==> config.mk <==
export PLATFORM = asap7
export DESIGN_NAME = gather_apply_unit_flat
export DESIGN_NICKNAME = d
export VERILOG_FILES = /design/src/rtl/gather_apply_unit_pkg.sv /design/src/rtl/gather_apply_unit_if.sv /design/src/rtl/gather_apply_unit.sv /design/src/flat_wrapper.sv
export SDC_FILE = /design/constraint.sdc
export NUM_CORES = 1
export LEC_CHECK = 0
export BUFFER_PORTS_ARGS = -buffer_cell BUFx3_ASAP7_75t_R
export CAP_MARGIN = 20
export CORE_ASPECT_RATIO = 0.5
export CORE_UTILIZATION = 45
export CORNER = WC
export DETAILED_ROUTE_END_ITERATION = 6
export PLACE_DENSITY = 0.74
export SETUP_SLACK_MARGIN = 20.0
export SYNTH_ARGS = -nofsm -noshare
export SYNTH_HDL_FRONTEND = slang
export SYNTH_SLANG_ARGS = --single-unit
export TNS_END_PERCENT = 5
==> constraint.sdc <==
# times in ps, capacitances in fF
create_clock -name clk -period 1248 [get_ports clk]
set_input_delay 249.6 -clock clk [delete_from_list [all_inputs] [get_ports clk]]
set_output_delay 249.6 -clock clk [all_outputs]
set_load 0.5 [all_outputs]
==> src/rtl/gather_apply_unit_pkg.sv <==
// Shared definitions for the gather-phase read-modify-write unit.
//   OP_MIN / OP_ADD : combine-function selectors for the OP parameter
//   state_t         : run-control FSM states
//   comb_t          : result of combine() (new property + write condition)
//   combine()       : merges the current property with one update
package gather_pkg;

   localparam int OP_MIN = 0;
   localparam int OP_ADD = 1;

   // combine() works at a fixed wide width; callers zero-extend their
   // DATA-bit operands and keep the low DATA bits of the result.
   localparam int MAX_W = 64;

   typedef enum logic [1:0] {
      IDLE  = 2'd0,
      RUN   = 2'd1,
      DRAIN = 2'd2,
      DONE  = 2'd3
   } state_t;

   typedef struct packed {
      logic [MAX_W-1:0] new_val;
      logic             wr;
   } comb_t;

   // min: only a strictly smaller value is worth a write.
   // add: adding zero leaves the property untouched, so skip the write.
   function automatic comb_t combine(input logic [MAX_W-1:0] old,
                                     input logic [MAX_W-1:0] value,
                                     input int               op);
      comb_t r;
      if (op == OP_ADD) begin
         r.new_val = old + value;
         r.wr      = (value != '0);
      end else begin
         r.wr      = (value < old);
         r.new_val = r.wr ? value : old;
      end
      return r;
   endfunction

endpackage

==> src/rtl/gather_apply_unit_if.sv <==
// Update stream from the gather FIFO into gather_apply_unit.
//   upd_valid/upd_ready : handshake, transfer when both high
//   upd_addr            : destination vertex
//   upd_value           : update operand
//   upd_last            : final update of the run
// master = FIFO side, slave = gather_apply_unit side.
interface gather_apply_unit_if #(
   parameter int ADDR = 16,
   parameter int DATA = 32
);
   logic            upd_valid;
   logic            upd_ready;
   logic [ADDR-1:0] upd_addr;
   logic [DATA-1:0] upd_value;
   logic            upd_last;

   modport master (
      output upd_valid, upd_addr, upd_value, upd_last,
      input  upd_ready
   );

   modport slave (
      input  upd_valid, upd_addr, upd_value, upd_last,
      output upd_ready
   );
endinterface

==> src/rtl/gather_apply_unit.sv <==
// Read-modify-write client for one vertex-property dual-port RAM.
// Each accepted update reads the property through port A, combines it
// with the update (min or add) and writes the result back through port B
// one edge later. Back-to-back hits on the same vertex are forwarded so
// the unit takes one update per cycle with no stalls.
// Ports:
//   clk, rst_n   : clock, asynchronous active-low reset
//   start        : one-cycle pulse starting a run (ignored outside IDLE)
//   upd          : update stream (slave side)
//   mem_a_addr   : port A read address (port A write enable is tied low
//                  where the RAM is instantiated)
//   mem_a_dout   : port A registered, read-first read data
//   mem_b_wr/addr/din : port B write
//   done         : one-cycle pulse once the run has fully committed
//   changed      : sticky, some property changed during this run
//   num_writes   : RAM writes this run, wrapping
module gather_apply_unit
   import gather_pkg::*;
#(
   parameter int DATA = 32,   // must not exceed gather_pkg::MAX_W
   parameter int ADDR = 16,
   parameter int OP   = 0
) (
   input  logic                 clk,
   input  logic                 rst_n,
   input  logic                 start,
   gather_apply_unit_if.slave   upd,
   output logic [ADDR-1:0]      mem_a_addr,
   input  logic [DATA-1:0]      mem_a_dout,
   output logic                 mem_b_wr,
   output logic [ADDR-1:0]      mem_b_addr,
   output logic [DATA-1:0]      mem_b_din,
   output logic                 done,
   output logic                 changed,
   output logic [31:0]          num_writes
);

   state_t state, state_nx;

   logic            accept_p0;

   logic            s2_vld_p1;
   logic [ADDR-1:0] s2_addr_p1;
   logic [DATA-1:0] s2_val_p1;

   logic            fwd_vld_p2;
   logic [ADDR-1:0] fwd_addr_p2;
   logic [DATA-1:0] fwd_data_p2;

   logic [DATA-1:0]  old_p1;
   comb_t            res_p1;
   logic [MAX_W-1:0] new_wide_p1;
   logic [DATA-1:0]  new_p1;
   logic             wr_p1;
   logic             unused_new_bits;

   // ---- S0: acceptance; the RAM samples the read address on this edge
   assign upd.upd_ready = (state == RUN);
   assign accept_p0     = upd.upd_valid & upd.upd_ready;
   assign mem_a_addr    = upd.upd_addr;

   // ---- S2: combine with the property read on the previous edge
   // The RAM is read-first: if the write for the previous update hit the
   // same vertex on the very edge this read was sampled, mem_a_dout is
   // stale and F carries the committed value instead.
   assign old_p1 = (fwd_vld_p2 && (fwd_addr_p2 == s2_addr_p1)) ? fwd_data_p2
                                                               : mem_a_dout;

   assign res_p1          = combine(MAX_W'(old_p1), MAX_W'(s2_val_p1), OP);
   assign new_wide_p1     = res_p1.new_val;
   assign new_p1          = new_wide_p1[DATA-1:0];
   assign unused_new_bits = ^new_wide_p1;
   assign wr_p1           = s2_vld_p1 & res_p1.wr;

   assign mem_b_wr   = wr_p1;
   assign mem_b_addr = s2_addr_p1;
   // Hold the write bus at zero while S2 is empty rather than echoing
   // whatever the read port happens to return.
   assign mem_b_din  = s2_vld_p1 ? new_p1 : '0;

   always_ff @(posedge clk or negedge rst_n) begin
      if (!rst_n) begin
         s2_vld_p1   <= 1'b0;
         s2_addr_p1  <= '0;
         s2_val_p1   <= '0;
         fwd_vld_p2  <= 1'b0;
         fwd_addr_p2 <= '0;
         fwd_data_p2 <= '0;
      end else begin
         s2_vld_p1 <= accept_p0;
         if (accept_p0) begin
            s2_addr_p1 <= upd.upd_addr;
            s2_val_p1  <= upd.upd_value;
         end
         // ---- F: remembers only the write committed on the last edge
         fwd_vld_p2 <= wr_p1;
         if (wr_p1) begin
            fwd_addr_p2 <= s2_addr_p1;
            fwd_data_p2 <= new_p1;
         end
      end
   end

   always_ff @(posedge clk or negedge rst_n) begin
      if (!rst_n) begin
         state      <= IDLE;
         changed    <= 1'b0;
         num_writes <= '0;
      end else begin
         state <= state_nx;
         if (state == IDLE && start) begin
            changed    <= 1'b0;
            num_writes <= '0;
         end else if (wr_p1) begin
            changed    <= 1'b1;
            num_writes <= num_writes + 32'd1;
         end
      end
   end

   always_comb begin
      state_nx = state;
      case (state)
         IDLE:    if (start) state_nx = RUN;
         RUN:     if (accept_p0 && upd.upd_last) state_nx = DRAIN;
         DRAIN:   if (!s2_vld_p1) state_nx = DONE;
         DONE:    state_nx = IDLE;
         default: state_nx = IDLE;
      endcase
   end

   assign done = (state == DONE);

endmodule

==> src/flat_wrapper.sv <==
// flat-port wrapper written by rule: the top's interface ports become plain ports
module gather_apply_unit_flat import gather_pkg::*;
#(
   parameter int DATA = 32,                                       
   parameter int ADDR = 16,
   parameter int OP   = 0
)
  (clk, rst_n, start, mem_a_addr, mem_a_dout, mem_b_wr, mem_b_addr, mem_b_din, done, changed, num_writes, upd_upd_valid, upd_upd_addr, upd_upd_value, upd_upd_last, upd_upd_ready);
  gather_apply_unit_if #(.ADDR(ADDR), .DATA(DATA)) upd_i ();
  input  logic clk;
  input  logic rst_n;
  input  logic start;
  output logic [ADDR-1:0] mem_a_addr;
  input  logic [DATA-1:0] mem_a_dout;
  output logic mem_b_wr;
  output logic [ADDR-1:0] mem_b_addr;
  output logic [DATA-1:0] mem_b_din;
  output logic done;
  output logic changed;
  output logic [31:0] num_writes;
  input wire logic [$bits(upd_i.upd_valid)-1:0] upd_upd_valid;
  input wire logic [$bits(upd_i.upd_addr)-1:0] upd_upd_addr;
  input wire logic [$bits(upd_i.upd_value)-1:0] upd_upd_value;
  input wire logic [$bits(upd_i.upd_last)-1:0] upd_upd_last;
  output wire logic [$bits(upd_i.upd_ready)-1:0] upd_upd_ready;
  assign upd_i.upd_valid = upd_upd_valid;
  assign upd_i.upd_addr = upd_upd_addr;
  assign upd_i.upd_value = upd_upd_value;
  assign upd_i.upd_last = upd_upd_last;
  assign upd_upd_ready = upd_i.upd_ready;
  gather_apply_unit #(.DATA(DATA), .ADDR(ADDR), .OP(OP)) u_core (.clk(clk), .rst_n(rst_n), .start(start), .upd(upd_i), .mem_a_addr(mem_a_addr), .mem_a_dout(mem_a_dout), .mem_b_wr(mem_b_wr), .mem_b_addr(mem_b_addr), .mem_b_din(mem_b_din), .done(done), .changed(changed), .num_writes(num_writes));
endmodule
# Word-level counts from Yosys, hierarchy flattened

Cells that the tools add are included.

Bits in registers: 133
Input bits: 85
Output and inout bits: 100
Logic and storage cells: 37

Add/sub/neg operators: 1
$lt $le $gt $ge: 1
Equality and inequality tests: 7
Mux-type cells: 11
Bitwise gates (word level): 2
Reduce and logical (&&, ||, !) cells: 6

Operators by type and width:

| kind                  | count |
|---|---|
| $mux 32               | 5 |
| $add 32x1->32 const B | 1 |
| $lt 32x32->1          | 1 |
| $eq 16x16->1          | 1 |
| $pmux 2 s4            | 1 |
| $mux 2                | 3 |
| $ne 2x2->1 const B    | 3 |
| $eq 2x2->1 const B    | 2 |
| $logic_and 1x1->1     | 3 |
| $reduce_and 3->1      | 1 |
| $and 1x1->1           | 2 |
| $eq 2x1->1 const B    | 1 |
| $logic_not 2->1       | 1 |
| $mux 1                | 2 |
| $reduce_bool 2->1     | 1 |

# Depth between registers and ports, before layout

Gate-level depths: netlist of run 1.

Depth after elaboration: 7
Depth in mapped cells: 17

# Worst setup path before layout of run 1

No wires, ideal clock.

Kind: register to output
Start point: register u_core.s2_addr_p1[3] (netlist: u_core.mem_b_addr[3])
End point: output port mem_b_din[14]
Arrival: 815.5 ps
Data required time: 998.4 ps
Setup slack: 182.9 ps
Cell stages (with the launch flop): 16
Cell sequence: DFFASRHQNx1 -> XOR2x2 -> OR4x1 -> OR4x1 -> BUFx3 -> BUFx3 -> OA21x2 -> OA21x2 -> OR4x1 -> OR4x1 -> NOR3x1 -> AO211x2 -> BUFx3 -> BUFx4f -> BUFx4f -> OAI22x1

Cells in the longest elaborated chain, start to end: 6

RTL lines:

| element                | RTL line                    | source |
|---|---|---|
| from (decl)            | gather_apply_unit.sv:43     | `logic [ADDR-1:0] s2_addr_p1;` |
| from (signal assigned) | gather_apply_unit.sv:92     | `s2_addr_p1 <= upd.upd_addr;` |
| $eq 16x16->1 *         | gather_apply_unit.sv:66     | `assign old_p1 = (fwd_vld_p2 && (fwd_addr_p2 == s2_addr_p1)) ? fwd_data_p2` |
| $logic_and 1x1->1 *    | gather_apply_unit.sv:66     |  |
| $mux 32 *              | gather_apply_unit.sv:66     |  |
| $lt 32x32->1           | gather_apply_unit_pkg.sv:37 | `r.wr = (value < old);` |
| $mux 32 *              | gather_apply_unit_pkg.sv:38 | `r.new_val = r.wr ? value : old;` |
| $mux 32 *              | gather_apply_unit.sv:79     | `assign mem_b_din = s2_vld_p1 ? new_p1 : '0;` |
| to (decl)              | flat_wrapper.sv:17          | `output logic [DATA-1:0] mem_b_din;` |

Mark *: on every way between the ends. The rest lies on a longest branch, timed or not.

# Final worst setup path of run 1

Start point: register u_core.s2_addr_p1[13] (netlist: u_core.mem_b_addr[13])
End point: output port mem_b_din[30]

Same word-level chain as after synthesis.

==> impl_metrics.env, run 1 <==
export IMPL_final_nets=1396
export IMPL_drt_initial_drc_count=283
export IMPL_clockPowerShare=0.212
export IMPL_hold_buffers=0
export IMPL_final_hold_viol_count=0
export IMPL_cts_sinks=133
export IMPL_vias_per_cell=7.52
export IMPL_syn_area_um2=133
export IMPL_multi_input_area_um2=71.1
export IMPL_status="finished clean"
export IMPL_areaGrowthSynthToFinish_pct=22.4
export IMPL_synth_async_reset_ratio=1.00
export IMPL_core_area_um2=289
export IMPL_grt_max_degree=71
export IMPL_synthAdderAreaFrac=0.00590
export IMPL_nFillCells=1515
export IMPL_fin_util=0.566
export IMPL_start_util=0.462
export IMPL_die_y_um=14.2
export IMPL_tns_ps=0
export IMPL_gp_congestion=0.578
export IMPL_post_route_period_util=0.965
export IMPL_yosys_area_top_type="DFFASRHQNx1"
export IMPL_p_int_uw=387
export IMPL_synthSimpleGateAreaFrac=0.251
export IMPL_grt_total_usage=0.101
export IMPL_synth_xor_area_frac=0.0348
export IMPL_m3_length_mm=1.59
export IMPL_slew_limit_headroom=0.149
export IMPL_drt_total_wl_mm=3.18
export IMPL_clk_pin_slew_ps=20
export IMPL_m4_length_um=314
export IMPL_dp_final_hpwl_mm=2.18
export IMPL_yosysTopAreaCellShare=0.378
export IMPL_first_pass_iters=4
export IMPL_ioPinCount=185
export IMPL_cap_violations=0
export IMPL_wl_m2_mm=1.11
export IMPL_cts_max_level=4
export IMPL_worstPathArrival_ps=955
export IMPL_tritoncts="built"
export IMPL_report_final_slew_viol_count=0
export IMPL_p_sw_uw=235
export IMPL_pwr_density_cell_nw_per_um2=3820
export IMPL_wl_per_cell_um=2.25
export IMPL_die_x_um=26.4
export IMPL_tightest_slew_ps=272
export IMPL_p_total_uw=624
export IMPL_start_kind="flip-flop"
export IMPL_syn_instance_count=1027
export IMPL_insertion_delay_ps=116
export IMPL_grt_overflow=0
export IMPL_ys_ff_latch=133
export IMPL_regArea_um2=50.4
export IMPL_layout_setup_ws_ps=43.8
export IMPL_grt_pass1_wl_mm=4.86
export IMPL_endpoint_kind="output pin"
export IMPL_combPwrFrac=0.465
export IMPL_skew_ps=10.4
export IMPL_numPortBuffers=184
export IMPL_vdd_ir_drop_max_uv=1420
export IMPL_synth_compound_area_frac=0.238
export IMPL_cp_max_fo=19
export IMPL_synth_area_leaders="DFFASRHQNx1, OA21x2, AO21x1, NAND2x1, BUFx2"
export IMPL_drive_gt1_frac=0.344
export IMPL_required_ps=998
export IMPL_p_sw_frac=0.377
export IMPL_synth_comb_area_leader="simple AND/OR/NAND/NOR gates"
export IMPL_synth_main_ff_cell="DFFASRHQNx1"
export IMPL_synth_common_cells="DFFASRHQNx1, INVx1, AO21x1"
export IMPL_yosys_warnings=1
export IMPL_ys_seq_area_frac=0.378
export IMPL_ys_types=44
export IMPL_worstSetupPathType="flip-flop to output pin"
export IMPL_p_leak_nw=1790
export IMPL_dp_slack_ps=92.4
export IMPL_dp_cells=1350
export IMPL_max_freq_ghz=0.830
export IMPL_period_needed_ps=1204
export IMPL_yosysMostFrequentCell="DFFASRHQNx1"
export IMPL_rsz0062_at_grt="yes"
export IMPL_drc=0
export IMPL_finalSetupViolations=0
export IMPL_row_count=44
export IMPL_power_share_sequential=0.323
export IMPL_hold_class="flip-flop to flip-flop"
export IMPL_n_antenna_cell=0
export IMPL_dieArea_um2=374
export IMPL_ant_nets=0
export IMPL_root_buffer="BUFx8"
export IMPL_cts_made_buffers=17
export IMPL_clockBufferDepth=2
export IMPL_final_cells=1412
export IMPL_syn_area_per_cell_um2=0.130
export IMPL_grt_pass1_vias=9842
export IMPL_num_vias=10600
==> cells by family (layout without fill, tap and decap cells) <==
kind of cell               count (synthesis)  after routing
xor gates and xnor gates                  29             29
DFF                                      133            133
buffers and inverters                    210            374
adders and majority gates                  6              6
and+or+nand+nor                          361            362
other                                      1            133
AOI/OAI and AO/OA                        287            287
==> final cells by class <==
cell class,instances,share of cell area
Tap cell,88,0.0157
Timing Repair Buffer,226,0.125
Clock buffer,18,0.0336
Tie cell,133,0.0356
Sequential cell,133,0.309
Clock inverter,14,0.0139
Inverter,114,0.0312
Multi-Input combinational cell,684,0.435
Timing Repair inverter,2,0.00107
==> power groups by stage <==
| stage | combinational (mW) | clock [mW] | sequential, mW |
|---|---|---|---|
| 6_report | 0.290 | 0.132 | 0.202 |
| 5_1_grt | 0.304 | 0.138 | 0.205 |
| 4_1_cts | 0.283 | 0.134 | 0.201 |
| 3_5_place_dp | 0.272 | 0 | 0.203 |
| 3_3_place_gp | 0.270 | 0 | 0.202 |
| 2_1_floorplan | 0.241 | 0 | 0.186 |
==> sequential cells by signal, summed over array words and instances (netlist names) <==
name,flops
u_core.s2_vld_p1,1
u_core.num_writes,32
u_core.s2_val_p1,32
u_core.fwd_vld_p2,1
u_core.fwd_addr_p2,16
u_core.mem_b_addr,16
u_core.fwd_data_p2,32
u_core.state,2
u_core.changed,1
==> through the flow <==
stage               hold slack, ps  cell area, um2
floorplan                     79.1             139
global placement              82.8             152
detailed placement            83.2             152
CTS                           83.0             162
global route                  86.8             163
finish                        82.5             163
==> repair_timing <==
item,in CTS,in global routing
resized for setup,12,13
pin swaps,1,5
cloned,2,5
setup endpoints to repair,31,31
setup buffers,13,10
==> metal layers <==
layer  vias up  track usage  share of wire
M1        3956            -              -
M2        5744        0.217           0.35
M3         741        0.210           0.50
M4         178       0.0295          0.099
M5           0       0.0375          0.052
M6           0            0              0
M7           -            0              0
==> critical path, stage by stage, from the launching register on <==
cell and delay (ps):
DFFASRHQNx1 112, XOR2x2 54, OR4x1 62, OR4x1 74
BUFx10 52, OA211x2 54, OR4x1 68, OR3x1 50
OR4x1 72, AOI211x1 41, AO211x2 54, BUFx3 40
INVx4 23, AO22x1 43, BUFx3 28
==> worst paths after layout <==
check / from / end / slack, ps / cells after the start
max: u_core.mem_b_addr[13]$_DFFE_PN0P_ / mem_b_din[30] / 44 / 14
max in group asynchronous: rst_n / u_core.num_writes[4]$_DFFE_PN0P_ / 818 / 2
min: u_core.fwd_data_p2[5]$_DFFE_PN0P_ / u_core.fwd_data_p2[5]$_DFFE_PN0P_ / 83 / 1
min reg2reg: u_core.fwd_data_p2[5]$_DFFE_PN0P_ / u_core.fwd_data_p2[5]$_DFFE_PN0P_ / 83 / 1
min in group asynchronous: rst_n / u_core.mem_b_addr[10]$_DFFE_PN0P_ / 159 / 1
max reg2reg: u_core.mem_b_addr[13]$_DFFE_PN0P_ / u_core.num_writes[28]$_DFFE_PN0P_ / 190 / 15
==> layout by cell type (no fill, tap or decap), types with 27 or more instances in the layout <==
cell         synthesis  layout
NAND2x1             74      73
AO21x1              87      86
OAI21x1             28      28
OA21x2              81      81
DFFASRHQNx1        133     133
BUFx3               10     189
INVx1              113     113
TIEHIx1              1     133
AND3x1              51      51
OR3x1               52      52
OR4x1               27      27
NOR2x1              68      67
Note: power is estimated with default switching activity, not from simulation.
==> run 2, diff against run 1 <==
--- a/config.mk
+++ b/config.mk
@@ -5,13 +5,14 @@
 export SDC_FILE = /design/constraint.sdc
 export NUM_CORES = 1
 export LEC_CHECK = 0
+export ABC_AREA = 1
 export BUFFER_PORTS_ARGS = -buffer_cell BUFx3_ASAP7_75t_R
 export CAP_MARGIN = 20
 export CORE_ASPECT_RATIO = 0.5
 export CORE_UTILIZATION = 45
 export CORNER = WC
 export DETAILED_ROUTE_END_ITERATION = 6
-export PLACE_DENSITY = 0.74
+export PLACE_DENSITY = 0.73
 export SETUP_SLACK_MARGIN = 20.0
 export SYNTH_ARGS = -nofsm -noshare
 export SYNTH_HDL_FRONTEND = slang
==> run 2 against run 1 <==
Effect of this change: critical endpoint is now mem_b_din[29]; via count is 9.5% higher; final cell count is 24% higher; non-clock buffer count is 7 lower.
==> impl_metrics.env, run 2 <==
export IMPL_worstReg2RegStart="u_core.mem_b_addr[7]$_DFFE_PN0P_"
export IMPL_final_cells=1745
export IMPL_clk_pin_slew_ps=19
export IMPL_dieArea_um2=447
export IMPL_die_x_um=28.9
export IMPL_p_leak_nw=2030
export IMPL_cp_max_fo=29
export IMPL_drive_gt1_frac=0.203
export IMPL_p_int_uw=388
export IMPL_p_sw_frac=0.441
export IMPL_num_vias=11600
export IMPL_dp_final_hpwl_mm=2.44
export IMPL_tns_ps=0
export IMPL_skew_ps=10.1
export IMPL_worstSetupPathType="flip-flop to output pin"
export IMPL_grt_max_degree=81
export IMPL_insertion_delay_ps=116
export IMPL_first_pass_iters=4
export IMPL_row_count=49
export IMPL_synth_async_reset_ratio=1.00
export IMPL_drt_total_wl_mm=3.24
export IMPL_grt_overflow=0
export IMPL_m4_length_um=234
export IMPL_report_final_slew_viol_count=0
export IMPL_final_common_cell="NAND2x1"
export IMPL_grt_total_usage=0.0899
export IMPL_vdd_ir_drop_max_uv=1320
export IMPL_drc=0
export IMPL_wl_m2_mm=1.21
export IMPL_period_needed_ps=1181
export IMPL_synth_main_ff_cell="DFFASRHQNx1"
export IMPL_reg_top3="u_core.fwd_data_p2: 32 flops, u_core.num_writes: 32 flops, u_core.s2_val_p1: 32 flops"
export IMPL_syn_area_per_cell_um2=0.122
export IMPL_dp_cells=1703
export IMPL_synth_area_leaders="DFFASRHQNx1, NAND2x1, OAI21x1, NOR2x1, AOI21x1"
export IMPL_start_util=0.458
export IMPL_synth_common_cells="NAND2x1, INVx1, NOR2x1"
export IMPL_clockBufferDepth=2
export IMPL_cts_max_level=4
export IMPL_yosysTopAreaCellShare=0.309
export IMPL_areaGrowthSynthToFinish_pct=16.3
export IMPL_hold_buffers=0
export IMPL_start_kind="flip-flop"
export IMPL_core_area_um2=356
export IMPL_ant_nets=0
export IMPL_cts_made_buffers=17
export IMPL_yosys_area_top_type="DFFASRHQNx1"
export IMPL_slew_limit_headroom=0.253
export IMPL_syn_area_um2=163
export IMPL_rsz0062_at_grt="no"
export IMPL_vias_per_cell=6.67
export IMPL_grt_pass1_vias=10900
export IMPL_yosysMostFrequentCell="NAND2x1"
export IMPL_hold_path_startpoint="u_core.changed$_DFFE_PN0P_"
export IMPL_combPwrFrac=0.507
export IMPL_n_antenna_cell=0
export IMPL_drt_initial_drc_count=181
export IMPL_ff2ff_path_depth=20
export IMPL_tritoncts="built"
export IMPL_post_route_period_util=0.946
export IMPL_grt_pass1_wl_mm=5.24
export IMPL_timing_rr_end="u_core.num_writes[4]$_DFFE_PN0P_"
export IMPL_required_ps=998
export IMPL_ys_seq_area_frac=0.309
export IMPL_worstPathArrival_ps=932
export IMPL_cap_violations=0
export IMPL_finalSetupViolations=0
export IMPL_r2r_slack_ps=288
export IMPL_p_sw_uw=308
export IMPL_tightest_slew_ps=239
export IMPL_wl_per_cell_um=1.85
export IMPL_ys_ff_latch=133
export IMPL_cts_sinks=133
export IMPL_pwr_density_cell_nw_per_um2=3680
export IMPL_status="finished clean"
export IMPL_final_hold_viol_count=0
export IMPL_layout_common_cells="NAND2x1, INVx1, BUFx3"
export IMPL_numPortBuffers=184
export IMPL_m3_length_mm=1.60
export IMPL_root_buffer="BUFx8"
export IMPL_min_path_cells=1
export IMPL_die_y_um=15.5
export IMPL_endpoint_kind="output pin"
export IMPL_ys_types=31
export IMPL_power_share_sequential=0.301
export IMPL_hold_class="flip-flop to flip-flop"
export IMPL_max_freq_ghz=0.847
export IMPL_ioPinCount=185
export IMPL_syn_instance_count=1340
export IMPL_clockPowerShare=0.192
export IMPL_final_nets=1694
export IMPL_holdPathEnd="u_core.changed$_DFFE_PN0P_"
export IMPL_gp_congestion=0.565
export IMPL_top_layer_used="M5"
export IMPL_yosys_warnings=1
run 2: worst max-delay path, cell delays in order, from the launching register on:
cell,delay (ps)
DFFASRHQNx1,122
XOR2x2,66
NOR2x1,18
NAND2x1,28
NOR2x2,30
NAND3x2,44
BUFx10,63
NOR2x2,26
OAI21x1,46
NAND2x1,26
NAND2x1,32
NOR2x1,37
AND2x4,42
NAND2x2,19
INVx1,17
AOI21x1,30
NAND2x2,32
BUFx3,54
OAI22x1,33
BUFx3,37
run 2: cell families (layout without fill, tap and decap cells):
logic type,after synthesis,in the layout,synth area share
AND/OR/NAND/NOR,505,505,0.286
AO/OA/AOI/OAI,367,367,0.255
buffers and inverters,296,446,0.112
flip-flops,133,133,0.309
XOR/XNOR,38,38,0.0374
other,1,133,0.000268
run 2: power by group through the flow:
stage | logic [mW] | clock network [mW] | registers [mW]
4_1_cts | 0.355 | 0.135 | 0.211
3_5_place_dp | 0.353 | 0 | 0.212
3_3_place_gp | 0.352 | 0 | 0.212
6_report | 0.354 | 0.134 | 0.210
2_1_floorplan | 0.331 | 0 | 0.183
5_1_grt | 0.375 | 0.139 | 0.215
run 2: stage by stage:
| stage | power, mW | instance area [um2] | setup slack, ps | util | hold WS (ps) |
|---|---|---|---|---|---|
| floorplan | 0.514 | 169 | 254 | - | 82.6 |
| global placement | 0.564 | 181 | 115 | 0.509 | 86.6 |
| detailed placement | 0.565 | 181 | 113 | 0.509 | 87.8 |
| CTS | 0.701 | 189 | 17.7 | 0.532 | 87.4 |
| global route | 0.728 | 190 | 20.5 | 0.533 | 88.3 |
| finish | 0.698 | 190 | 66.9 | 0.533 | 86.7 |
run 2: timing repair:
item / CTS / global route
resized for setup: 8 / 9
pin swaps: 2 / 0
setup buffers: 7 / 3
cloned: 0 / 0
setup endpoints to repair: 29 / 29
run 2: final cells by class:
class                      instances  area (um2)
clock buffer                      20        5.86
clock inverter                    12        1.37
fill                            1933         166
inverter                         195        8.53
multi-input combinational        910        94.4
sequential                       133        50.4
tap                              123        3.59
tie                              133        5.82
timing repair buffer             219        19.7
run 2: metal layers:
layer / up-vias / track usage
M1: 4598 / -
M2: 6289 / 0.198
M3: 551 / 0.180
M4: 193 / 0.0235
M5: 0 / 0.0381
M6: 0 / 0
M7: - / 0
run 2: worst max path at each step:
stage	startpoint	endpoint	slack, ps
6_report	u_core.mem_b_addr[7]$_DFFE_PN0P_	mem_b_din[29]	67
5_1_grt	u_core.mem_b_addr[2]$_DFFE_PN0P_	mem_b_din[11]	21
4_1_cts	u_core.mem_b_addr[3]$_DFFE_PN0P_	mem_b_din[21]	18
3_5_place_dp	u_core.mem_b_addr[3]$_DFFE_PN0P_	mem_b_din[15]	113
3_3_place_gp	u_core.mem_b_addr[7]$_DFFE_PN0P_	mem_b_din[15]	115
2_1_floorplan	u_core.mem_b_addr[7]$_DFFE_PN0P_	mem_b_din[10]	254
